[src/rtl/coef_loader_pkg.sv]
// Shared types and helpers for the coefficient loader.
package coef_loader_pkg;

  typedef enum logic [2:0] {
    StIdle,
    StLoad,
    StWait,
    StStart,
    StAck,
    StBusy
  } cl_state_t;

  function automatic int unsigned cl_beats(int unsigned in_w, int unsigned pin_w);
    return (in_w + pin_w - 1) / pin_w;
  endfunction

endpackage

[src/rtl/beat_packer.sv]
// Assembles LSB-first pin beats into one IN_W word; word is valid alongside word_done.
module beat_packer
  import coef_loader_pkg::*;
#(
  parameter int unsigned IN_W  = 8,
  parameter int unsigned PIN_W = 8
) (
  input  logic             clk,
  input  logic             rst_n,
  input  logic             clr,
  input  logic             beat_valid,
  input  logic [PIN_W-1:0] beat_data,
  output logic [IN_W-1:0]  word,
  output logic             word_done
);

  localparam int unsigned BEATS = cl_beats(IN_W, PIN_W);
  localparam int unsigned SR_W  = BEATS * PIN_W;
  localparam int unsigned CNT_W = (BEATS > 1) ? $clog2(BEATS) : 1;

  logic [SR_W-1:0]  sr_q, sr_d, shifted, beat_ext;
  logic [CNT_W-1:0] cnt_q, cnt_d;
  logic             last_beat;

  always_comb begin
    // New beat enters at the top so the first beat ends up in the low bits.
    beat_ext  = SR_W'(beat_data) << (SR_W - PIN_W);
    shifted   = (sr_q >> PIN_W) | beat_ext;
    last_beat = (cnt_q == CNT_W'(BEATS - 1));
    word      = shifted[IN_W-1:0];
    word_done = beat_valid && last_beat && !clr;
    sr_d      = sr_q;
    cnt_d     = cnt_q;
    if (clr) begin
      sr_d  = '0;
      cnt_d = '0;
    end else if (beat_valid) begin
      sr_d  = shifted;
      cnt_d = last_beat ? '0 : cnt_q + CNT_W'(1);
    end
  end

  always_ff @(posedge clk or negedge rst_n) begin
    if (!rst_n) begin
      sr_q  <= '0;
      cnt_q <= '0;
    end else begin
      sr_q  <= sr_d;
      cnt_q <= cnt_d;
    end
  end

endmodule

[src/rtl/coef_loader.sv]
// Coefficient loader: stages a frame from the pin bus, commits it atomically,
// pulses start_calc and tracks the core busy handshake with an ack timeout.
module coef_loader
  import coef_loader_pkg::*;
#(
  parameter int unsigned NUM_COEF = 2,
  parameter int unsigned IN_W     = 8,
  parameter int unsigned COEF_W   = 32,
  parameter int unsigned PIN_W    = 8,
  parameter bit          SIGNED   = 1'b0,
  parameter int unsigned ACK_TO   = 16
) (
  input  logic                       clk,
  input  logic                       rst_n,
  input  logic [PIN_W-1:0]           pin_data,
  input  logic                       pin_valid,
  output logic                       pin_ready,
  input  logic                       frame_clr,
  output logic [NUM_COEF*COEF_W-1:0] coef,
  output logic                       start_calc,
  input  logic                       core_busy,
  output logic                       ovf,
  output logic                       ack_err
);

  localparam int unsigned CC_W = (NUM_COEF > 1) ? $clog2(NUM_COEF) : 1;
  localparam int unsigned AC_W = $clog2(ACK_TO + 1);

  cl_state_t state_q, state_d;

  logic [CC_W-1:0]                  coef_cnt_q, coef_cnt_d;
  logic [NUM_COEF-1:0][IN_W-1:0]    stage_q, stage_d;
  logic [NUM_COEF*COEF_W-1:0]       coef_q, coef_d;
  logic [AC_W-1:0]                  ack_cnt_q, ack_cnt_d;
  logic                             start_q, ovf_q, ovf_d, ack_err_q, ack_err_d;

  logic            load_phase, abort, accept, frame_last, commit, word_done;
  logic [IN_W-1:0] word;

  assign load_phase = (state_q == StIdle) || (state_q == StLoad);
  assign abort      = frame_clr && (load_phase || (state_q == StWait));
  // frame_clr takes priority over a beat presented on the same edge.
  assign accept     = pin_valid && load_phase && !frame_clr;
  assign frame_last = word_done && (coef_cnt_q == CC_W'(NUM_COEF - 1));

  beat_packer #(
    .IN_W  (IN_W),
    .PIN_W (PIN_W)
  ) u_beat_packer (
    .clk        (clk),
    .rst_n      (rst_n),
    .clr        (abort),
    .beat_valid (accept),
    .beat_data  (pin_data),
    .word       (word),
    .word_done  (word_done)
  );

  always_comb begin
    state_d    = state_q;
    coef_cnt_d = coef_cnt_q;
    stage_d    = stage_q;
    coef_d     = coef_q;
    ack_cnt_d  = ack_cnt_q;
    ack_err_d  = ack_err_q;
    commit     = 1'b0;

    if (word_done) begin
      stage_d[coef_cnt_q] = word;
      coef_cnt_d = frame_last ? '0 : coef_cnt_q + CC_W'(1);
    end

    unique case (state_q)
      StIdle:  if (accept) state_d = frame_last ? StWait : StLoad;
      StLoad:  if (frame_last) state_d = StWait;
      StWait: begin
        if (!core_busy && !frame_clr) begin
          state_d = StStart;
          commit  = 1'b1;
        end
      end
      StStart: begin
        state_d   = StAck;
        ack_cnt_d = '0;
      end
      StAck: begin
        if (core_busy) begin
          state_d = StBusy;
        end else if (ack_cnt_q == AC_W'(ACK_TO - 1)) begin
          state_d   = StIdle;
          ack_err_d = 1'b1;
        end else begin
          ack_cnt_d = ack_cnt_q + AC_W'(1);
        end
      end
      StBusy:  if (!core_busy) state_d = StIdle;
      default: state_d = StIdle;
    endcase

    if (abort) begin
      state_d    = StIdle;
      coef_cnt_d = '0;
      stage_d    = '0;
    end

    if (commit) begin
      ack_err_d = 1'b0;
      for (int i = 0; i < NUM_COEF; i++) begin
        if (SIGNED) coef_d[i*COEF_W +: COEF_W] = COEF_W'($signed(stage_q[i]));
        else        coef_d[i*COEF_W +: COEF_W] = COEF_W'(stage_q[i]);
      end
    end

    ovf_d = ovf_q;
    if (frame_clr)                  ovf_d = 1'b0;
    else if (pin_valid && !load_phase) ovf_d = 1'b1;
  end

  always_ff @(posedge clk or negedge rst_n) begin
    if (!rst_n) begin
      state_q    <= StIdle;
      coef_cnt_q <= '0;
      stage_q    <= '0;
      coef_q     <= '0;
      ack_cnt_q  <= '0;
      start_q    <= 1'b0;
      ovf_q      <= 1'b0;
      ack_err_q  <= 1'b0;
    end else begin
      state_q    <= state_d;
      coef_cnt_q <= coef_cnt_d;
      stage_q    <= stage_d;
      coef_q     <= coef_d;
      ack_cnt_q  <= ack_cnt_d;
      start_q    <= (state_d == StStart);
      ovf_q      <= ovf_d;
      ack_err_q  <= ack_err_d;
    end
  end

  assign pin_ready  = load_phase;
  assign coef       = coef_q;
  assign start_calc = start_q;
  assign ovf        = ovf_q;
  assign ack_err    = ack_err_q;

endmodule

[config.mk]
export PLATFORM = ihp-sg13g2
export DESIGN_NAME = coef_loader
export DESIGN_NICKNAME = d
export VERILOG_FILES = /design/src/rtl/coef_loader_pkg.sv /design/src/rtl/beat_packer.sv /design/src/rtl/coef_loader.sv
export SDC_FILE = /design/constraint.sdc
export NUM_CORES = 1
export LEC_CHECK = 0
export BUFFER_PORTS_ARGS = -buffer_cell sg13g2_buf_2
export CAP_MARGIN = 20
export CORE_UTILIZATION = 35
export DETAILED_ROUTE_END_ITERATION = 7
export GPL_TIMING_DRIVEN = 0
export PLACE_DENSITY_LB_ADDON = 0.12
export SLEW_MARGIN = 30
export SYNTH_ARGS = -nofsm -noshare
export SYNTH_HDL_FRONTEND = slang
export SYNTH_SLANG_ARGS = --single-unit
[constraint.sdc]
create_clock -name clk -period 0.94 [get_ports clk]
set_input_delay 0.047 -clock clk [delete_from_list [all_inputs] [get_ports clk]]
set_output_delay 0.047 -clock clk [all_outputs]
set_load 0.01 [all_outputs]
; After elaboration in Yosys (flattened, before gate mapping)
; Cells that the tools add are included.
[op_classes]
n_addsub = 3
n_lt_le_gt_ge = 2
n_eq_ne = 10
n_mux = 31
bitwise_logic = 1
reduce_logical = 24
[op_table]
columns = op, count
row1 = $mux 16, 2
row2 = $mux 3, 7
row3 = $pmux 3 s6, 1
row4 = $bwmux 16, 1
row5 = $mux 1, 14
row6 = $reduce_bool 2->1, 6
row7 = $mux 5, 2
row8 = $pmux 5 s2, 1
row9 = $eq 3x2->1 const B, 3
row10 = $logic_and 1x1->1, 9
row11 = $demux 8 s1, 1
row12 = $mux 8, 1
row13 = $eq 3x3->1 const B, 2
row14 = $reduce_and 3->1, 2
row15 = $add 5x1->5 const B, 1
row16 = $eq 5x4->1 const B, 1
row17 = $logic_not 1->1, 4
row18 = $ne 2x2->1 const B, 2
row19 = $eq 3x1->1 const B, 1
row20 = $logic_not 3->1, 1
row21 = $add 1x1->1 const B, 2
row22 = $logic_or 1x1->1, 2
row23 = $lt 1x2->1 const B, 1
row24 = $mux 2, 1
row25 = other kinds (3), 3
[totals]
reg_bits = 45
in_bits = 13
output_inout_bits = 68
elab_cells = 81

; Depth between registers and ports, before layout
; Gate-level depths: netlist (run 1).
[logic_depth]
word_depth = 12
ltp_mapped = 7
mapped_depth_nobuf = 4

; Modules after synthesis
; From an unflattened synthesis (run 1), not the netlist that was laid out.
[hier_totals]
hier_cells = 234
hier_area_um2 = 3964.4
[by_module_without_submodules]
columns = mod, n_inst, cells_each, area_per_inst_um2, seq_area_each_um2
row1 = coef_loader, 1, 225, 3893.7, 2155.5
row2 = beat_packer, 1, 9, 70.8, 0.0

; Worst setup path before layout (run 1)
; Ideal clock, no wire load.
[synth_path]
path_type = reg-to-reg
start = register state_q[2]
end = register coef_q[32], in the netlist coef[32]
setup_time_ps = 122
arrival_time_ps = 813
required_ps = 818
slack_ps = 6
stages_incl_launch_ff = 6
n_path_buf = 2
synth_period_minus_slack_ps = 934
cell_sequence = dfrbpq_1 -> nand2b_2 -> nor4_2 -> buf_8 -> buf_16 -> mux2_1
[synth_between]
elab_chain_len = 2
[synth_lines]
columns = item, line
row1 = from (decl), coef_loader.sv:29  ; cl_state_t state_q, state_d;
row2 = from (signal assigned), coef_loader.sv:121  ; state_q <= StIdle;
row3 = from (signal assigned), coef_loader.sv:130  ; state_q <= state_d;
row4 = $eq 3x2->1, coef_loader.sv:73  ; unique case (state_q)
row5 = $mux 1, coef_loader.sv:73
row6 = net commit, coef_loader.sv:37  ; logic load_phase, abort, accept, frame_last, commit, word_done;
row7 = to (signal assigned), coef_loader.sv:133  ; coef_q <= coef_d;
row8 = to (decl), coef_loader.sv:33  ; logic [NUM_COEF*COEF_W-1:0] coef_q, coef_d;
; The timed path passes the listed nets, and every way through them passes these cells.
; A chain may end at the register's enable or synchronous reset.

; Worst setup path after layout (run 1)
[layout_path]
start = register state_q[2]
end = register coef_q[5], in the netlist coef[5]
[layout_between]
elab_chain_len = 2
[layout_lines]
columns = item, line
row1 = $eq 3x2->1, coef_loader.sv:73
row2 = $mux 1, coef_loader.sv:73
; Every way passes these cells.

==> results of run 1 <==
Yosys cell counts (all sizes together):
library cell,number,share of area [%]
buf,55,13
dfrbpq,44,55
o21ai,25,5.8
nand2,23,4.3
inv,20,2.8
mux2,17,8.4
nor2,7,1.3
a21oi,6,1.5
and2,6,1.4
nand3,4,0.93
nand2b,3,0.84
a21o,2,0.65
nor2b,2,0.56
nor3,2,0.65
a221oi,1,0.37
and3,1,0.33
nand3b,1,0.33
nand4,1,0.28
nor4,1,0.56
or2,1,0.23
or4,1,0.37
tielo,1,0.19
layout make-up:
| class | instances | area share [%] |
|---|---|---|
| Buffer | 51 | 8.123 |
| Clock buffer | 9 | 2.489 |
| Clock inverter | 4 | 0.4148 |
| Inverter | 20 | 2.074 |
| Multi-Input combinational cell | 104 | 22.19 |
| Sequential cell | 44 | 41.17 |
| Tie cell | 48 | 6.637 |
| Timing Repair Buffer | 83 | 16.90 |
cell families (layout without fill, tap and decap cells):
logic type	count (synthesis)	after routing	synth area share (%)
buffers and inverters	75	167	15.54
flip-flops	44	44	55.44
other	1	48	0.1867
AO/OA/AOI/OAI	34	34	8.399
multiplexers	17	17	8.353
AND/OR/NAND/NOR	53	53	12.09
what timing repair did:
item | 4_1_cts | 5_1_grt
pin swaps | 6 | 6
resized for setup | 32 | 11
setup buffers | 32 | 7
hold endpoints to repair | 16 | 1
gates cloned | 0 | 0
setup endpoints to repair | 43 | 41
hold buffers | 8 | 1
per-stage QoR:
step / setup TNS, ns / power (mW) / setup slack [ns] / instances
after detailed placement: -16.42 / 4.191 / -0.8442 / 315
after global routing: -4.093 / 5.447 / -0.1669 / 363
final: -1.547 / 5.158 / -0.08901 / 363
after global placement: -0.8875 / 4.163 / -0.08977 / 303
after CTS: -3.052 / 5.138 / -0.1518 / 361
after floorplan: 0 / 3.903 / 0.005550 / 271
per-layer routing:
| metal | up-vias | track usage, % | wire, um |
|---|---|---|---|
| Metal5 | - | 0 | 0 |
| Metal1 | 942 | - | - |
| Metal2 | 730 | 14.70 | 4124 |
| Metal3 | 11 | 9.159 | 3651 |
| Metal4 | 0 | 0 | 70 |
worst reg2reg max path, delay by kind of cell, from the launching register on:
family                 cells  stage delay (ns)
multiplexers               1             0.19
buffers and inverters      3             0.29
AND/OR/NAND/NOR            2             0.24
flip-flops                 1             0.20
power breakdown:
group	switching, mW	internal (mW)
clock network	0.420	0.365
registers	0.184	3.10
logic	0.538	0.550
placed cells by master (no fill, tap or decap), drive strengths merged, types with 2 or more instances in the layout:
cell         instances
inv                 24
mux2                17
o21ai               25
nor3                 2
nand2               23
nand2b               3
buf                134
and2                 6
nor2                 7
nand3                4
dfrbpq              44
nor2b                2
a21o                 2
a21oi                6
tielo               48
dlygate4sd3          9
final timing paths:
path	start	endpoint
worst min register to register	ack_cnt_q[4]$_DFFE_PN0P_	ack_cnt_q[4]$_DFFE_PN0P_
worst max-delay path	state_q[2]$_DFF_PN0_	coef[5]$_DFFE_PN0P_
min in group asynchronous	rst_n	start_calc$_DFF_PN0_
max in group asynchronous	rst_n	coef[5]$_DFFE_PN0P_
worst max register to register	state_q[2]$_DFF_PN0_	coef[5]$_DFFE_PN0P_
worst min-delay path	core_busy	state_q[2]$_DFF_PN0_
state kept, by name, indices dropped and copies added, names as in the netlist:
name,count
ack_cnt_q,5
ack_err,1
coef,16
coef_cnt_q,1
ovf,1
stage_q,16
start_calc,1
state_q,3
==> flow_summary.toml, run 1 <==
[status]
run_status = "finished, violations left"
violations = "setup timing"

[layout]
syn_to_final_growth_pct = 35.00
nNetsFinal = 374
multi_input_area_um2 = 1165
diodes = 0
fillers = 647
seqCellArea_um2 = 2161
fin_area_um2 = 5249
finish.utilization_pct = 48.93
drive_gt1_share_pct = 23.97

[timing]
skew_ns = 0.005268
report.final.setup_viol = 28
setup_ws_ns = -0.08901
final_max_slew_viol_count = 0
worst-slew-pin-transition_ns = 0.2432
post-route-period-util_pct = 109.5
fin_hold_ws_ns = 0.03850
max_freq_mhz = 971.8
slew_headroom_pct = 90.30
drv_fanout = 0
hold_violations = 0
rsz0062_at_grt = "true"
min_period_ns = 1.029

[placement]
postPlaceCellArea_um2 = 4607
port_buffers = 32
dp_hpwl_um = 5769
gp_congestion = 0.5326

[worst_setup_path]
cp_slowest_cell = "dfrbpq_2"
worst-path-buf-inv = 3
critPathTopFamily = "buffers and inverters"
cp-end-kind = "flip-flop"
crit_path_max_incr_delay_ns = 0.20
crit_cells = 6
worstPathArrival_ns = 1.14
required_ns = 1.05
rr_worst_depth = 6
cp-start-kind = "flip-flop"
path_cells = "nand2b_2, nor4_2, buf_8, buf_16, buf_1, mux2_2"
crit_fanout = 4
critPathKind = "reg2reg"
regToRegSetupSlack_ns = -0.09

[drt]
first_pass_iters = 4
wl_per_cell_um = 21.61
vias_per_cell = 4.636
drt_iter0_markers = 154
vias = 1683
routed_wirelength_um = 7846
remaining_drc_errors = 0
ant_nets = 0

[clock_network]
cts_sinks = 44
cts_buffers = 9
clock_latency_ns = 0.23
cts_tree = "built"
cts_buffer_depth = 2
clk_pin_slew_ns = 0.04
ctsRootBufferMaster = "buf_4"
htree_levels = 3

[floorplanning]
tap_cells = 0
core_area_um2 = 10730
dieArea_um2 = 19710
die_width_um = 140.4
die_h_um = 140.4
fp-row-count = 27
initial_core_util_pct = 36.24
ios = 81

[yosys]
syn_inst = 224
yosys_warnings = 1
synth.avg_cell_area_um2 = 17.36
netlist_area_um2 = 3888
yosysUniqueCellTypes = 30
synth_seq_cells = 44
synth-seq-area-share_pct = 55.44

[global_route]
grt_pass1_wl_um = 12420
grt_max_degree = 9
grt_pass1_vias = 1840
grt-ovfl-total = 0
antenna_found_initial = 0
grt_usage_pct = 5.803

[pwr]
power_density_nw_per_um2 = 982.6
power.leakage_nw = 370.3
vdd_drop_max_v = 0.007164

[run]
maxCapViolations = 0

[min_path]
min_path_type = "in2reg"
min_path_cells = 3
No activity file was read; power rests on OpenSTA's default activity.
==> run 2: changes to the inputs <==
ABC_AREA = 1   (was default)
SKIP_LAST_GASP = 1   (was default)
==> flow_summary.toml, run 2 <==
[layout]
fillers = 650
final_cell_mix = "buf_1 (77), tielo (48), dfrbpq_1 (39)"
nNetsFinal = 385
layout_commonest_cell = "buf_1"
multi_input_area_um2 = 1154
final_cells = 374
fin_area_um2 = 5274
diodes = 0
drive_gt1_share_pct = 25.94
seqCellArea_um2 = 2165
syn_to_final_growth_pct = 40.10
finish.utilization_pct = 50.08

[run]
maxCapViolations = 0

[clock_network]
cts_tree = "built"
cts_sinks = 44
clock_latency_ns = 0.23
htree_levels = 3
cts_buffer_depth = 2
ctsRootBufferMaster = "buf_4"
clk_pin_slew_ns = 0.05
cts_buffers = 9

[timing]
tns_ns = -0.6843
report.final.setup_viol = 31
skew_ns = 0.006148
setup_ws_ns = -0.05271
worst-slew-pin-transition_ns = 0.2559
min_period_ns = 0.9927
max_freq_mhz = 1007
drv_fanout = 0
hold_violations = 0
slew_headroom_pct = 89.80
rsz0062_at_grt = "true"
post-route-period-util_pct = 105.6
final_max_slew_viol_count = 0
fin_hold_ws_ns = 0.01796

[worst_setup_path]
critPathKind = "reg2reg"
cp-end-kind = "flip-flop"
worstPathArrival_ns = 1.11
cp-start-kind = "flip-flop"
required_ns = 1.05
crit_fanout = 8

[yosys]
synth_common_cells = "buf_1 (49), dfrbpq_1 (44), nand2_1 (30)"
yosysUniqueCellTypes = 24
synth.area.top_cells = "dfrbpq_1 (57%), buf_1 (9.4%), nand2_1 (5.8%), o21ai_1 (4.6%), nand3_1 (3.6%)"
netlist_area_um2 = 3765
synth.avg_cell_area_um2 = 15.89
ys.flop_type = "dfrbpq_1"
synth_top_area_share_pct = 57.25
yosys_warnings = 1
synth.most_common_cell = "buf_1"
yosys.area.top_type = "dfrbpq_1"
synth-seq-area-share_pct = 57.25
synth_seq_cells = 44
syn_inst = 237

[drt]
ant_nets = 0
remaining_drc_errors = 0
vias_per_cell = 4.578
vias = 1712
wl_per_cell_um = 20.88
routed_wirelength_um = 7809
first_pass_iters = 4
drt_iter0_markers = 81

[floorplanning]
die_h_um = 138.7
initial_core_util_pct = 35.75
ios = 81
die_width_um = 138.7
dieArea_um2 = 19240
fp-row-count = 27
tap_cells = 0
core_area_um2 = 10530

[pwr]
vdd_drop_max_v = 0.006370
power.leakage_nw = 351.4
power_density_nw_per_um2 = 1031

[min_path]
min_path_type = "in2reg"

[placement]
place_inst = 327
postPlaceCellArea_um2 = 4476
port_buffers = 32
gp_congestion = 0.5375
dp_hpwl_um = 5699

[status]
run_status = "finished, violations left"
violations = "setup timing"

[global_route]
antenna_found_initial = 0
grt_pass1_wl_um = 12010
grt-ovfl-total = 0
grt_max_degree = 9
grt_usage_pct = 5.687
grt_pass1_vias = 1830
-- run 2: kinds of logic after synthesis --
| family | count (synthesis) | synth area share, % |
|---|---|---|
| and+or+nand+nor | 71 | 15.52 |
| buffers and inverters | 79 | 15.04 |
| xor gates and xnor gates | 3 | 1.157 |
| other | 1 | 0.1928 |
| DFF | 44 | 57.25 |
| muxes | 6 | 2.892 |
| AOI/OAI and AO/OA | 33 | 7.952 |
-- run 2: power breakdown --
| part | switching, mW | total, mW | internal, mW |
|---|---|---|---|
| combinational | 0.701 | 1.28 | 0.582 |
| sequential | 0.177 | 3.36 | 3.19 |
| clock | 0.425 | 0.790 | 0.365 |
-- run 2: area by class of cell --
type                       instances  area share (%)
clock buffer                       9           2.477
timing repair buffer              77           15.69
buffer                            53           8.806
clock inverter                     4          0.4128
tie                               48           6.605
sequential                        44           41.04
multi-input combinational        113           21.88
inverter                          26           3.096
-- run 2: worst paths after layout --
kind | from | to | slack, ns | cells after the start
worst max-delay path | state_q[2]$_DFF_PN0_ | coef[5]$_DFFE_PN0P_ | -0.05 | 9
worst min-delay path | pin_valid | ovf$_DFFE_PN0P_ | 0.02 | 3
worst max register to register | state_q[2]$_DFF_PN0_ | coef[5]$_DFFE_PN0P_ | -0.05 | 9
worst min register to register | ovf$_DFFE_PN0P_ | ovf$_DFFE_PN0P_ | 0.28 | 2
max in group asynchronous | rst_n | stage_q[11]$_DFFE_PN0P_ | 0.36 | 4
min in group asynchronous | rst_n | stage_q[15]$_DFFE_PN0P_ | 0.12 | 2
-- run 2: per-layer routing --
metal	wire, um	share of wire (%)	global-route usage (%)	up-vias
Metal3	3533	45	8.825	10
Metal4	31	0.40	0	0
Metal5	0	0	0	-
Metal1	-	-	-	963
Metal2	4243	54	14.66	739
-- run 2: worst max-delay path, stage by stage (launching register included) --
cell,delay [ns]
dfrbpq_2,0.20
inv_4,0.03
nand3_1,0.11
buf_1,0.10
nor2_2,0.07
buf_8,0.09
buf_16,0.07
buf_16,0.07
buf_16,0.07
a21oi_1,0.05
-- run 2: timing repair --
action,in CTS,in global routing
resized for setup,28,29
endpoints found under the hold margin,13,0
cloned,0,0
hold buffers,9,0
endpoints found under the setup margin,40,39
pin swaps,3,10
setup buffers,14,13
-- run 2: metrics by stage --
stage | power (mW) | setup WS, ns
after CTS | 5.207 | -0.05768
after detailed placement | 4.301 | -0.4510
after global routing | 5.719 | -0.1151
final | 5.436 | -0.05271
after global placement | 4.275 | -0.1038
after floorplan | 3.941 | 0.005276
==> run 3: changes to the inputs <==
HOLD_SLACK_MARGIN = 0.02   (was default)
==> flow_summary.toml, run 3 (synthesis gave the netlist of run 2 again) <==
[status]
run_status = "finished, violations left"
violations = "setup timing"

[clock_network]
clock_latency_ns = 0.23
clk_pin_slew_ns = 0.05
cts_sinks = 44
cts_buffer_depth = 2
htree_levels = 3
ctsRootBufferMaster = "buf_4"
cts_tree = "built"
cts_buffers = 9

[timing]
report.final.setup_viol = 32
min_period_ns = 0.9916
slew_headroom_pct = 89.90
hold_violations = 0
setup_ws_ns = -0.05160
rsz0062_at_grt = "true"
worst-slew-pin-transition_ns = 0.2533
final_max_slew_viol_count = 0
skew_ns = 0.005275
post-route-period-util_pct = 105.5
fin_hold_ws_ns = 0.08314
tns_ns = -0.7493
max_freq_mhz = 1008
drv_fanout = 0

[layout]
multi_input_area_um2 = 1154
layout_commonest_cell = "buf_1"
fillers = 651
final_cell_mix = "buf_1 (77), tielo (48), dfrbpq_1 (39)"
diodes = 0
nNetsFinal = 386
syn_to_final_growth_pct = 40.53
seqCellArea_um2 = 2165
drive_gt1_share_pct = 25.87

[global_route]
use_metal2_pct = 14.71
grt_usage_pct = 5.697
antenna_found_initial = 0
grt_pass1_wl_um = 12030
grt_pass1_vias = 1833
use_metal3_pct = 8.825
grt-ovfl-total = 0
globalRoutemetal4Util_pct = 0
top_usage_layer = "Metal2"
grt_max_degree = 9

[min_path]
min_path_cells = 4
min_path_type = "in2reg"

[worst_setup_path]
cp_slowest_cell = "dfrbpq_2"
required_ns = 1.05
cp-start-kind = "flip-flop"
worst-path-buf-inv = 6
worstPathArrival_ns = 1.10
path_common_cell = "buf_16"
path_cells = "inv_4, nand3_1, buf_1, nor2_2, buf_8, buf_16, buf_16, buf_16, a21oi_1"
crit_cells = 9
rr_worst_depth = 9
critPathTopFamily = "buffers and inverters"
crit_path_max_incr_delay_ns = 0.20
critPathKind = "reg2reg"
crit_fanout = 8
cp-end-kind = "flip-flop"

[drt]
route.layer.metal2.wl_um = 4243
wl_metal3_um = 3518
vias = 1715
first_pass_iters = 4
vias_per_cell = 4.573
drt_iter0_markers = 68
routed-wl-metal4_um = 67
remaining_drc_errors = 0
ant_nets = 0
routed_wirelength_um = 7828
wl_per_cell_um = 20.87

[pwr]
power_density_nw_per_um2 = 1027
total_power_mw = 5.435
power.leakage_nw = 350.2
vdd_drop_max_v = 0.006358

[placement]
gp_congestion = 0.5375
port_buffers = 32
dp_hpwl_um = 5699
pre_cts_slack_ns = -0.4510

[floorplanning]
die_h_um = 138.7
core_area_um2 = 10530
tap_cells = 0
fp-row-count = 27
initial_core_util_pct = 35.75
die_width_um = 138.7
dieArea_um2 = 19240
ios = 81

[run]
maxCapViolations = 0
## run 3: cell count changes in the layout (fill, tap and decap cells not counted), sizes merged
cell and delta:
dlygate4sd3 +1
## run 3: path summary, 6_finish.rpt
kind	startpoint	end	slack, ns
worst max register to register	state_q[2]$_DFF_PN0_	coef[5]$_DFFE_PN0P_	-0.05
worst min register to register	ovf$_DFFE_PN0P_	ovf$_DFFE_PN0P_	0.29
max in group asynchronous	rst_n	stage_q[11]$_DFFE_PN0P_	0.36
worst max-delay path	state_q[2]$_DFF_PN0_	coef[5]$_DFFE_PN0P_	-0.05
worst min-delay path	core_busy	ack_cnt_q[1]$_DFFE_PN0P_	0.08
min in group asynchronous	rst_n	stage_q[15]$_DFFE_PN0P_	0.12
## run 3: metal layers
metal	up-vias	share of wire, %
Metal3	12	45
Metal4	0	0.86
Metal2	737	54
Metal1	966	-
Metal5	-	0
## run 3: timing repair
| action | 4_1_cts | 5_1_grt |
|---|---|---|
| hold endpoints to repair | 17 | 0 |
| gates resized for setup | 28 | 29 |
| pin swaps | 3 | 10 |
| hold buffers | 10 | 0 |
| setup buffers | 14 | 13 |
| endpoints found under the setup margin | 40 | 39 |
## run 3: worst min-delay path, delay by kind of cell
family / cells / cell delay, ns
AND/OR/NAND/NOR: 3 / 0.15
buffers and inverters: 1 / 0.08
## run 3: per-stage QoR
| stage | instance area [um2] | util [%] | cells |
|---|---|---|---|
| floorplan | 4106 | - | 284 |
| CTS | 5053 | 47.98 | 363 |
| global route | 5291 | 50.23 | 375 |
| finish | 5291 | 50.23 | 375 |
| detailed placement | 4476 | 42.50 | 327 |
| global placement | 4396 | 41.74 | 316 |
## run 3: power breakdown
part	switching [mW]	internal, mW
combinational	0.702	0.584
sequential	0.176	3.19
clock	0.420	0.365
## run 3: cell type report
class | count | share of cell area [%]
Sequential cell | 44 | 40.91
Multi-Input combinational cell | 113 | 21.81
Timing Repair Buffer | 78 | 15.95
Buffer | 53 | 8.779
Tie cell | 48 | 6.584
Inverter | 26 | 3.086
Clock buffer | 9 | 2.469
Clock inverter | 4 | 0.4115
